File: src/rtl/seg_watch.sv
// seg_watch: snoops register-file writes to one watched register and shows
// each captured 32-bit word on a single active-low 7-segment digit as eight
// hex nibbles (MSB first) followed by a dash. Holds one pending word so that
// back-to-back writes never stall the core; the latest pending word wins.
module seg_watch #(
    parameter int unsigned DWELL     = 25_000_000,
    parameter logic [4:0]  WATCH_REG = 5'd2
) (
    input  logic        clk,
    input  logic        rst,
    input  logic        wr_en,
    input  logic [4:0]  wr_reg,
    input  logic [31:0] wr_data,
    output logic [6:0]  seg,
    output logic        busy,
    output logic        drop
);

    localparam int unsigned       CNT_W    = $clog2(DWELL) + 1;
    localparam logic [CNT_W-1:0]  CNT_LAST = CNT_W'(DWELL - 1);
    localparam logic [6:0]        SEG_BLANK = 7'h7F;
    localparam logic [6:0]        SEG_DASH  = 7'h3F;

    typedef enum logic [1:0] {
        S_IDLE = 2'd0,
        S_SHOW = 2'd1,
        S_GAP  = 2'd2
    } state_t;

    state_t           state, state_d;
    logic [31:0]      word, word_d;
    logic [2:0]       idx, idx_d;
    logic [CNT_W-1:0] cnt, cnt_d;
    logic [31:0]      pend_word, pend_word_d;
    logic             pend_valid, pend_valid_d;
    logic [6:0]       seg_d;
    logic             busy_d;
    logic             drop_d;
    logic             hit_c;
    logic             dwell_done_c;
    logic [3:0]       nib_c;

    // Hex digit to active-low {g,f,e,d,c,b,a}.
    function automatic logic [6:0] hex_to_seg(input logic [3:0] n);
        logic [6:0] s;
        case (n)
            4'h0:    s = 7'h40;
            4'h1:    s = 7'h79;
            4'h2:    s = 7'h24;
            4'h3:    s = 7'h30;
            4'h4:    s = 7'h19;
            4'h5:    s = 7'h12;
            4'h6:    s = 7'h02;
            4'h7:    s = 7'h78;
            4'h8:    s = 7'h00;
            4'h9:    s = 7'h10;
            4'hA:    s = 7'h08;
            4'hB:    s = 7'h03;
            4'hC:    s = 7'h46;
            4'hD:    s = 7'h21;
            4'hE:    s = 7'h06;
            default: s = 7'h0E;
        endcase
        return s;
    endfunction

    // Write-port snoop; $zero is never treated as a hit.
    assign hit_c        = wr_en && (wr_reg == WATCH_REG) && (wr_reg != 5'd0);
    assign dwell_done_c = (cnt == CNT_LAST);

    // Next-state, pending capture and next display value.
    always_comb begin
        state_d      = state;
        word_d       = word;
        idx_d        = idx;
        cnt_d        = cnt;
        pend_word_d  = pend_word;
        pend_valid_d = pend_valid;
        drop_d       = 1'b0;

        case (state)
            S_IDLE: begin
                if (hit_c) begin
                    state_d = S_SHOW;
                    word_d  = wr_data;
                    idx_d   = 3'd7;
                    cnt_d   = '0;
                end
            end
            S_SHOW: begin
                if (dwell_done_c) begin
                    cnt_d = '0;
                    if (idx == 3'd0) begin
                        state_d = S_GAP;
                    end else begin
                        idx_d = idx - 3'd1;
                    end
                end else begin
                    cnt_d = cnt + CNT_W'(1);
                end
                if (hit_c) begin
                    pend_word_d  = wr_data;
                    pend_valid_d = 1'b1;
                    drop_d       = pend_valid;
                end
            end
            S_GAP: begin
                if (dwell_done_c) begin
                    cnt_d = '0;
                    if (hit_c) begin
                        // A fresh write at the gap edge beats the older pending word.
                        state_d      = S_SHOW;
                        word_d       = wr_data;
                        idx_d        = 3'd7;
                        pend_valid_d = 1'b0;
                        drop_d       = pend_valid;
                    end else if (pend_valid) begin
                        state_d      = S_SHOW;
                        word_d       = pend_word;
                        idx_d        = 3'd7;
                        pend_valid_d = 1'b0;
                    end else begin
                        state_d = S_IDLE;
                    end
                end else begin
                    cnt_d = cnt + CNT_W'(1);
                    if (hit_c) begin
                        pend_word_d  = wr_data;
                        pend_valid_d = 1'b1;
                        drop_d       = pend_valid;
                    end
                end
            end
            default: begin
                state_d      = S_IDLE;
                cnt_d        = '0;
                pend_valid_d = 1'b0;
            end
        endcase

        nib_c  = 4'(word_d >> {idx_d, 2'b00});
        busy_d = (state_d != S_IDLE);
        case (state_d)
            S_SHOW:  seg_d = hex_to_seg(nib_c);
            S_GAP:   seg_d = SEG_DASH;
            default: seg_d = SEG_BLANK;
        endcase
    end

    // State and output registers with synchronous reset.
    always_ff @(posedge clk) begin
        if (rst) begin
            state      <= S_IDLE;
            word       <= '0;
            idx        <= '0;
            cnt        <= '0;
            pend_word  <= '0;
            pend_valid <= 1'b0;
            seg        <= SEG_BLANK;
            busy       <= 1'b0;
            drop       <= 1'b0;
        end else begin
            state      <= state_d;
            word       <= word_d;
            idx        <= idx_d;
            cnt        <= cnt_d;
            pend_word  <= pend_word_d;
            pend_valid <= pend_valid_d;
            seg        <= seg_d;
            busy       <= busy_d;
            drop       <= drop_d;
        end
    end

endmodule

File: config.mk
export PLATFORM = asap7
export DESIGN_NAME = seg_watch
export DESIGN_NICKNAME = d
export VERILOG_FILES = /design/src/rtl/seg_watch.sv
export SDC_FILE = /design/constraint.sdc
export NUM_CORES = 1
export LEC_CHECK = 0
export ABC_CLOCK_PERIOD_IN_PS = 450
export BUFFER_PORTS_ARGS = -buffer_cell BUFx2_ASAP7_75t_R
export CORE_AREA = 1.2 1.2 13.4 13.6
export CORNER = BC
export DETAILED_ROUTE_END_ITERATION = 8
export DIE_AREA = 0 0 14.6 14.8
export PLACE_DENSITY = 0.82
export SETUP_SLACK_MARGIN = 15.0
export SYNTH_ARGS = -nofsm -noshare
export SYNTH_HDL_FRONTEND = slang
export SYNTH_SLANG_ARGS = --single-unit
File: constraint.sdc
# times in ps, capacitances in fF
create_clock -name clk -period 450 [get_ports clk]
set_input_delay 67.5 -clock clk [delete_from_list [all_inputs] [get_ports clk]]
set_output_delay 67.5 -clock clk [all_outputs]
set_load 1 [all_outputs]
==> impl_metrics.env, run 1 <==
export IMPL_outcome="finished clean"
export IMPL_place_inst=720
export IMPL_power_density_nw_per_um2=7220
export IMPL_grt_overflow_total=0
export IMPL_synth_top_area_share_pct=38.4
export IMPL_ys_warn_count=1
export IMPL_n_antenna_cell=0
export IMPL_synth_most_common_cell="DFFHQNx1"
export IMPL_final_layout_size_suffix_gt1_share_pct=33.5
export IMPL_peakVddDrop_uv=2300
export IMPL_crit_required_ps=492
export IMPL_cts_setup_buffers=0
export IMPL_synth_flop_cell="DFFHQNx1"
export IMPL_die_area_um2=216
export IMPL_final_cells=735
export IMPL_rr_startpoint="cnt[12]"
export IMPL_hold_depth=3
export IMPL_ctsResizeCount=0
export IMPL_routed_wl_m4_um=138
export IMPL_drt_pass1_iterations=4
export IMPL_cts_sinks=105
export IMPL_wl_m3_um=688
export IMPL_worst_setup_path_start_kind="flip-flop"
export IMPL_synthToLayoutAreaGrowth_pct=6.96
export IMPL_rsz0062_at_grt="false"
export IMPL_syn_avg_cell_area_um2=0.131
export IMPL_synthCells=609
export IMPL_cts_root_buf="BUFx4"
export IMPL_worstRegToRegCells=11
export IMPL_portBuffers=48
export IMPL_fmax_ghz=2.49
export IMPL_grt_pass1_wl_mm=2.35
export IMPL_cts_buffers=9
export IMPL_routed_wl_mm=1.45
export IMPL_floorplan_initialDensity_pct=53.9
export IMPL_clk_pin_slew_worst_paths_ps=23
export IMPL_io_pins=49
export IMPL_slew_headroom_pct=41.7
export IMPL_core_area_um2=148
export IMPL_htree_num_levels=3
export IMPL_worstSetupPathType="reg2reg"
export IMPL_avgViaCountPerCell=7.53
export IMPL_skew_ps=3.82
export IMPL_stdcell_area_um2=85.2
export IMPL_grt_max_degree=42
export IMPL_row_count=45
export IMPL_grt_pass1_vias=5062
export IMPL_drc=0
export IMPL_synth_fp_nets=649
export IMPL_p_leak_nw=57.1
export IMPL_clockBufferDepth=2
export IMPL_fin_crit_ps=401
export IMPL_synth_seq_area_share_pct=38.4
export IMPL_fp_dieH_um=14.8
export IMPL_whs_endpoint="word[6]"
export IMPL_arrival_ps=443
export IMPL_ys_types=44
export IMPL_critPathMaxFanout=16
export IMPL_wire_per_inst_um=1.97
export IMPL_ys_ff_latch=105
export IMPL_r2r_end="seg[3]"
export IMPL_cts_tree="built"
export IMPL_setup_viol=0
export IMPL_p_total_mw=0.615
export IMPL_final_max_slew_viol_count=0
export IMPL_clock_latency_ps=51
export IMPL_worstMarginPinSlew_ps=187
export IMPL_cp_end_kind="flip-flop"
export IMPL_m2_length_um=575
export IMPL_hpwl_mm=1.04
export IMPL_dpl_cell_area_um2=83.2
export IMPL_synth_commonest_cells="105 x DFFHQNx1, 74 x NAND2x1, 48 x INVx1, 45 x OA21x2, 40 x OA211x2"
export IMPL_async_flop_share_pct=0
export IMPL_finalHoldViolCount=0
export IMPL_hold_ws_ps=33.2
export IMPL_reg2reg_slack_ps=49
export IMPL_worst_hold_path_type="in2reg"
export IMPL_worstHoldStart="wr_data[6]"
export IMPL_syn_cell_area_um2=79.6
export IMPL_yosys_area_top_type="DFFHQNx1"
export IMPL_setup_tns_ps=0
export IMPL_period_share_pct=89.2
export IMPL_ant_nets=0
export IMPL_vias=5538
export IMPL_cap_violations=0
export IMPL_grt_usage_pct=8.31
export IMPL_place_congestion=0.597
export IMPL_drt_initial_drc_count=184
export IMPL_synthTopCellsByArea="DFFHQNx1 38%, NAND2x1 8.1%, OA211x2 5.9%, OA21x2 5.8%, NOR2x1 3.5%"
export IMPL_fin_nets=681
export IMPL_die_x_um=14.6
export IMPL_holdBufCountCts=0
==> state kept, by name, summed over array words and instances (netlist names), 2 cells and up <==
register   count
cnt           26
idx            3
pend_word     32
seg            7
state          2
word          32
==> layer usage <==
layer | global-route usage, % | share of wire [%] | vias to the layer above
M1 | - | - | 2194
M6 | 0 | 0 | 0
M5 | 2.67 | 3.2 | 0
M7 | 0 | 0 | -
M2 | 19.5 | 40 | 3007
M4 | 2.13 | 9.5 | 41
M3 | 16.1 | 47 | 296
==> where the power goes <==
| group | switching [mW] | total (mW) | internal, mW |
|---|---|---|---|
| Combinational | 0.0232 | 0.0404 | 0.0172 |
| Sequential | 0.000940 | 0.352 | 0.351 |
| Clock | 0.118 | 0.222 | 0.104 |
==> placed cells by master (no fill, tap or decap), types with 4 or more instances in the layout <==
master    instances
BUFx4             9
OA211x2          40
OAI21x1           8
OAI22x1           4
AO21x1           25
OR2x2            19
INVx1            48
AOI22x1          10
AO221x1           7
NOR2x1           32
DFFHQNx1        105
OR3x1            29
AND3x1           26
NAND2x1          74
NAND3x1           5
OA21x2           45
BUFx2            49
OA33x2            4
AND4x1           11
OR4x1            11
AND2x2           18
BUFx3            10
NOR3x1            5
AOI21x1          16
==> worst max path at each step <==
stage	start	endpoint	slack [ps]	cells past startpoint
floorplan	wr_reg[2]	seg[6]	80	15
global placement	wr_reg[2]	seg[5]	49	12
detailed placement	wr_reg[2]	seg[5]	46	12
CTS	cnt[12]	seg[3]	52	11
global route	cnt[18]	seg[3]	40	11
finish	cnt[12]	seg[3]	49	11
==> cell type report <==
cell class                 instances  area [um2]
fill                             715        62.4
clock buffer                      13        1.78
timing repair buffer              59        4.52
clock inverter                     2       0.204
tap                               90        2.62
multi-input combinational        417        43.2
inverter                          49        2.20
sequential                       105        30.6
==> critical path, stage by stage (launching register included) <==
cell,delay (ps)
DFFHQNx1,48
OR4x1,36
OR4x1,39
OA31x2,31
OR3x1,48
NAND2x2,48
AO21x1,21
OAI22x1,9
AO221x1,48
OR3x1,32
OAI21x1,6
AO221x1,21
==> through the flow <==
stage	worst slack [ps]	utilization, %
6_report	48.5	57.7
5_1_grt	39.6	57.7
4_1_cts	51.8	57.7
3_5_place_dp	45.7	56.4
3_3_place_gp	49.3	56.4
2_1_floorplan	80.3	-
==> cells by family after synthesis <==
kind of cell | after synthesis | synth area share, %
buffers and inverters | 87 | 7.29
and+or+nand+nor | 241 | 28.5
adders and majority gates | 1 | 0.165
DFF | 105 | 38.4
xor gates and xnor gates | 6 | 1.24
AOI/OAI and AO/OA | 169 | 24.4
(Power assumes the default switching activity.)
==> run 2: changes to the inputs <==
==> config.mk (replaced) <==
export PLATFORM = asap7
export DESIGN_NAME = seg_watch
export DESIGN_NICKNAME = d
export VERILOG_FILES = /design/src/rtl/seg_watch.sv
export SDC_FILE = /design/constraint.sdc
export NUM_CORES = 1
export LEC_CHECK = 0
export ABC_CLOCK_PERIOD_IN_PS = 480
export BUFFER_PORTS_ARGS = -buffer_cell BUFx2_ASAP7_75t_R
export CORE_AREA = 1.2 1.2 16.4 16.6
export CORNER = BC
export DETAILED_ROUTE_END_ITERATION = 8
export DIE_AREA = 0 0 17.6 17.8
export PLACE_DENSITY = 0.6
export SETUP_SLACK_MARGIN = 15.0
export SYNTH_ARGS = -nofsm -noshare
export SYNTH_HDL_FRONTEND = slang
export SYNTH_SLANG_ARGS = --single-unit
==> constraint.sdc (replaced) <==
# times in ps, capacitances in fF
create_clock -name clk -period 480 [get_ports clk]
set_input_delay 72 -clock clk [delete_from_list [all_inputs] [get_ports clk]]
set_output_delay 72 -clock clk [all_outputs]
set_load 1 [all_outputs]
==> run 2 against run 1 <==
Clock power shrank 15%; worst hold slack gained 6.4 ps; die area grew 45%; total power shrank 9.5%; combinational power shrank 5.7%; register-to-register slack gained 26 ps; sequential cell count is the same; critical path depth is the same; worst setup slack gained 26 ps; via count shrank 0.47%; critical path type unchanged; critical endpoint unchanged.
==> impl_metrics.env, run 2 (synthesis results as in run 1) <==
export IMPL_rsz0062_at_grt="false"
export IMPL_slew_headroom_pct=40.7
export IMPL_grt_pass1_vias=5155
export IMPL_n_antenna_cell=0
export IMPL_n_fill_cell=1122
export IMPL_p_leak_nw=56.4
export IMPL_cp_cell_sequence="OR3x2 > OR2x2 > OA31x2 > NOR3x1 > OR3x1 > OA211x2 > OR4x1 > AND3x1 > OR3x1 > OAI21x1 > AO221x1"
export IMPL_portBuffers=48
export IMPL_cts_root_buf="BUFx4"
export IMPL_fmax_ghz=2.46
export IMPL_setup_viol=0
export IMPL_final_cell_mix="105 x DFFHQNx1, 74 x NAND2x1, 48 x INVx1, 48 x BUFx2, 45 x OA21x2"
export IMPL_grt_overflow_total=0
export IMPL_cts_buffers=9
export IMPL_wire_per_inst_um=2.12
export IMPL_io_pins=49
export IMPL_grt_usage_pct=6.29
export IMPL_synthToLayoutAreaGrowth_pct=7.07
export IMPL_final_max_slew_viol_count=0
export IMPL_avgViaCountPerCell=7.31
export IMPL_outcome="finished clean"
export IMPL_die_x_um=17.6
export IMPL_period_share_pct=84.5
export IMPL_arrival_ps=448
export IMPL_place_congestion=0.583
export IMPL_clock_latency_ps=51
export IMPL_hpwl_mm=1.15
export IMPL_internal_power_mw=0.425
export IMPL_ctsResizeCount=0
export IMPL_p_clk_share_pct=33.9
export IMPL_startpoint="cnt[0]"
export IMPL_switching_share_pct=23.6
export IMPL_fin_nets=678
export IMPL_drt_pass1_iterations=6
export IMPL_row_count=56
export IMPL_ant_nets=0
export IMPL_routed_wl_mm=1.60
export IMPL_rr_startpoint="cnt[0]"
export IMPL_critPathMostFrequentCell="OR3x1"
export IMPL_htree_num_levels=3
export IMPL_worstSetupPathType="reg2reg"
export IMPL_clockBufferDepth=2
export IMPL_worstMarginPinSlew_ps=190
export IMPL_power_density_nw_per_um2=6530
export IMPL_crit_required_ps=522
export IMPL_fin_crit_ps=406
export IMPL_cp_end_kind="flip-flop"
export IMPL_seqPwrFrac_pct=59.3
export IMPL_finalHoldViolCount=0
export IMPL_p_comb_share_pct=6.8
export IMPL_cts_tree="built"
export IMPL_peakVddDrop_uv=1810
export IMPL_core_area_um2=229
export IMPL_cap_violations=0
export IMPL_cts_setup_buffers=0
export IMPL_floorplan_initialDensity_pct=34.8
export IMPL_holdBufCountCts=0
export IMPL_setup_tns_ps=0
export IMPL_clk_pin_slew_worst_paths_ps=23
export IMPL_grt_pass1_wl_mm=2.58
export IMPL_max_stage_delay_ps=55
export IMPL_grt_max_degree=42
export IMPL_fp_dieH_um=17.8
export IMPL_die_area_um2=313
export IMPL_drc=0
export IMPL_skew_ps=3.59
export IMPL_drt_initial_drc_count=136
export IMPL_top_regs="pend_word (32), word (32), cnt (26)"
export IMPL_worst_hold_path_type="in2reg"
export IMPL_worst_setup_path_start_kind="flip-flop"
export IMPL_p_switching_mw=0.131
export IMPL_worstHoldStart="wr_data[5]"
export IMPL_fin_util_pct=37.3
export IMPL_cts_sinks=105
export IMPL_layout_commonest_cell="DFFHQNx1"
export IMPL_critPathMaxFanout=17
export IMPL_vias=5512
export IMPL_cp_slowest_cell="DFFHQNx1"
export IMPL_final_layout_size_suffix_gt1_share_pct=33.2
## run 2: path summary, 6_finish.rpt
path / endpoint / slack (ps) / depth (start not counted)
min: word[5] / 40 / 3
min reg2reg: word[5] / 47 / 2
max reg2reg: seg[3] / 74 / 11
max: seg[3] / 74 / 11
## run 2: power groups by stage
stage / clock network, mW / logic (mW) / registers, mW
CTS: 0.192 / 0.0383 / 0.330
floorplan: 0 / 0.0273 / 0.344
global placement: 0 / 0.0381 / 0.344
detailed placement: 0 / 0.0382 / 0.344
global route: 0.200 / 0.0400 / 0.330
finish: 0.188 / 0.0381 / 0.330
## run 2: final cells by class
class,instances,area (um2),share of cell area (%)
clock inverter,1,0.0729,0.0855
sequential,105,30.6,35.9
tap,112,3.27,3.83
inverter,49,2.20,2.58
clock buffer,14,1.62,1.90
timing repair buffer,56,4.26,4.99
multi-input combinational,417,43.2,50.7
## run 2: per-layer routing
| layer | vias to the layer above | wire length (um) | track usage [%] |
|---|---|---|---|
| M5 | 0 | 47 | 2.05 |
| M1 | 2187 | - | - |
| M6 | 0 | 0 | 0 |
| M2 | 3048 | 727 | 15.9 |
| M4 | 37 | 96 | 1.16 |
| M3 | 240 | 731 | 11.7 |
| M7 | - | 0 | 0 |
## run 2: critical path, delay by kind of cell (launching register included)
kind / cells / cell delay (ps)
and+or+nand+nor: 7 / 238
AOI/OAI and AO/OA: 4 / 95
DFF: 1 / 55
## run 2: stage by stage
step | hold slack, ps | setup WS, ps | power, mW | cell area, um2 | instances
after floorplan | 44.7 | 106 | 0.371 | 79.6 | 609
after global placement | 46.6 | 58.9 | 0.382 | 83.6 | 739
after detailed placement | 46.7 | 56.3 | 0.382 | 83.6 | 739
after CTS | 37.5 | 75.8 | 0.560 | 85.3 | 754
after global routing | 36.6 | 60.1 | 0.570 | 85.3 | 754
final | 39.6 | 74.2 | 0.556 | 85.3 | 754
==> run 3: changes to the inputs <==
--- a/config.mk
+++ b/config.mk
@@ -5,13 +5,13 @@
 export SDC_FILE = /design/constraint.sdc
 export NUM_CORES = 1
 export LEC_CHECK = 0
-export ABC_CLOCK_PERIOD_IN_PS = 480
+export ABC_CLOCK_PERIOD_IN_PS = 330
 export BUFFER_PORTS_ARGS = -buffer_cell BUFx2_ASAP7_75t_R
 export CORE_AREA = 1.2 1.2 16.4 16.6
 export CORNER = BC
 export DETAILED_ROUTE_END_ITERATION = 8
 export DIE_AREA = 0 0 17.6 17.8
-export PLACE_DENSITY = 0.6
+export PLACE_DENSITY = 0.62
 export SETUP_SLACK_MARGIN = 15.0
 export SYNTH_ARGS = -nofsm -noshare
 export SYNTH_HDL_FRONTEND = slang
==> constraint.sdc (replaced) <==
# times in ps, capacitances in fF
create_clock -name clk -period 330 [get_ports clk]
set_input_delay 49.5 -clock clk [delete_from_list [all_inputs] [get_ports clk]]
set_output_delay 49.5 -clock clk [all_outputs]
set_load 1 [all_outputs]
==> run 3 against run 2 <==
The run now ends with negative setup slack unresolved; clock skew rose by 1.6 ps; highest routed layer unchanged; die area did not move; combinational power rose by 65%; critical endpoint is now seg[2]; largest power group unchanged.
==> impl_metrics.env, run 3 (synthesis results as in run 1) <==
export IMPL_outcome="complete, but fails checks"
export IMPL_violations="negative setup slack"
export IMPL_wl_m3_um=816
export IMPL_finalHoldViolCount=0
export IMPL_drc=0
export IMPL_arrival_ps=380
export IMPL_peakVddDrop_uv=2360
export IMPL_synthToLayoutAreaGrowth_pct=20.5
export IMPL_hold_depth=2
export IMPL_cts_root_buf="BUFx4"
export IMPL_r2r_end="seg[2]"
export IMPL_core_area_um2=229
export IMPL_floorplan_initialDensity_pct=34.8
export IMPL_p_leak_nw=73.5
export IMPL_io_pins=49
export IMPL_top_regs="pend_word (32), word (32), cnt (26)"
export IMPL_routed_wl_m4_um=135
export IMPL_clock_latency_ps=52
export IMPL_clockBufferDepth=2
export IMPL_worst_hold_path_type="in2reg"
export IMPL_crit_required_ps=373
export IMPL_avgViaCountPerCell=6.96
export IMPL_setup_viol=7
export IMPL_wire_per_inst_um=2.00
export IMPL_power_density_nw_per_um2=9110
export IMPL_n_antenna_cell=0
export IMPL_cap_violations=0
export IMPL_rr_startpoint="cnt[13]"
export IMPL_die_x_um=17.6
export IMPL_ant_nets=0
export IMPL_cts_sinks=105
export IMPL_worst_setup_path_start_kind="flip-flop"
export IMPL_grt_usage_pct=6.76
export IMPL_worstHoldStart="wr_data[6]"
export IMPL_htree_num_levels=3
export IMPL_drt_initial_drc_count=149
export IMPL_final_max_slew_viol_count=0
export IMPL_grt_max_degree=40
export IMPL_m2_length_um=720
export IMPL_reg2reg_slack_ps=-7
export IMPL_final_layout_size_suffix_gt1_share_pct=43.4
export IMPL_holdBufCountCts=0
export IMPL_setup_tns_ps=-38.9
export IMPL_fin_nets=779
export IMPL_die_area_um2=313
export IMPL_final_cell_mix="104 x DFFHQNx1, 93 x BUFx3, 73 x NAND2x1"
export IMPL_skew_ps=5.21
export IMPL_layout_commonest_cell="DFFHQNx1"
export IMPL_critPathMaxFanout=7
export IMPL_worstMarginPinSlew_ps=147
export IMPL_place_congestion=0.543
export IMPL_fmax_ghz=2.97
export IMPL_period_share_pct=102
export IMPL_grt_pass1_vias=5733
export IMPL_cts_buffers=9
export IMPL_dpl_cell_area_um2=92.0
export IMPL_hpwl_mm=1.29
export IMPL_rsz0062_at_grt="true"
export IMPL_worstRegToRegCells=12
export IMPL_grt_overflow_total=0
export IMPL_fin_crit_ps=337
export IMPL_portBuffers=48
export IMPL_stdcell_area_um2=96.0
export IMPL_startpoint="cnt[13]"
export IMPL_slew_headroom_pct=54.1
export IMPL_clk_pin_slew_worst_paths_ps=25
export IMPL_row_count=56
export IMPL_fp_dieH_um=17.8
export IMPL_whs_endpoint="pend_word[6]"
export IMPL_layout_setup_ws_ps=-6.72
export IMPL_vias=5957
export IMPL_routed_wl_mm=1.72
export IMPL_cts_tree="built"
export IMPL_drt_pass1_iterations=4
export IMPL_worstSetupPathType="reg2reg"
export IMPL_cp_end_kind="flip-flop"
export IMPL_grt_pass1_wl_mm=2.76
run 3: routing by layer:
metal | track usage, % | up-vias | part of all wire [%]
M7 | 0 | - | 0
M6 | 0 | 0 | 0
M1 | - | 2392 | -
M4 | 2.09 | 40 | 7.9
M3 | 12.9 | 282 | 48
M2 | 16.3 | 3243 | 42
M5 | 1.77 | 0 | 2.5
run 3: what timing repair did:
action | 4_1_cts | 5_1_grt
setup buffers | 4 | 4
pin swaps | 22 | 15
resized for setup | 17 | 3
gates cloned | 3 | 0
endpoints found under the setup margin | 9 | 9
run 3: worst max path at each step:
stage,slack (ps),cells after the start,endpoint
global placement,-20,12,seg[2]
finish,-7,12,seg[2]
global route,-18,14,seg[0]
CTS,-5,12,seg[2]
floorplan,-28,14,cnt[24]
detailed placement,-23,12,seg[2]
run 3: power breakdown:
part | switching [mW] | internal (mW) | total, mW
sequential | 0.00103 | 0.479 | 0.480
combinational | 0.0338 | 0.0290 | 0.0628
clock | 0.173 | 0.159 | 0.331
run 3: area by class of cell:
cell class                 count  area (um2)
clock buffer                  13        1.90
clock inverter                 3       0.525
multi-input combinational    417        43.6
timing repair buffer         157        13.9
tap                          112        3.27
fill                        1114         133
sequential                   105        30.6
inverter                      49        2.20
run 3: critical path: stages, from the launching register on:
cell and delay (ps):
DFFHQNx1 41, OR4x1 31, OR4x2 38, NOR3x1 19
BUFx3 19, AOI21x1 11, OR3x2 33, OA211x2 29
OR4x1 26, AND3x2 22, BUFx3 21, NOR2x1 10
AO221x2 23
run 3: stage by stage:
step | power, mW | worst slack [ps] | std cells | utilization (%) | hold slack [ps]
detailed placement | 0.562 | -23.2 | 829 | 40.3 | 47.1
finish | 0.874 | -6.72 | 856 | 42.0 | 17.6
CTS | 0.878 | -4.99 | 852 | 41.8 | 15.6
global route | 0.894 | -17.8 | 856 | 42.0 | 14.7
floorplan | 0.540 | -28.0 | 609 | - | 44.7
global placement | 0.561 | -19.6 | 829 | 40.3 | 47.5
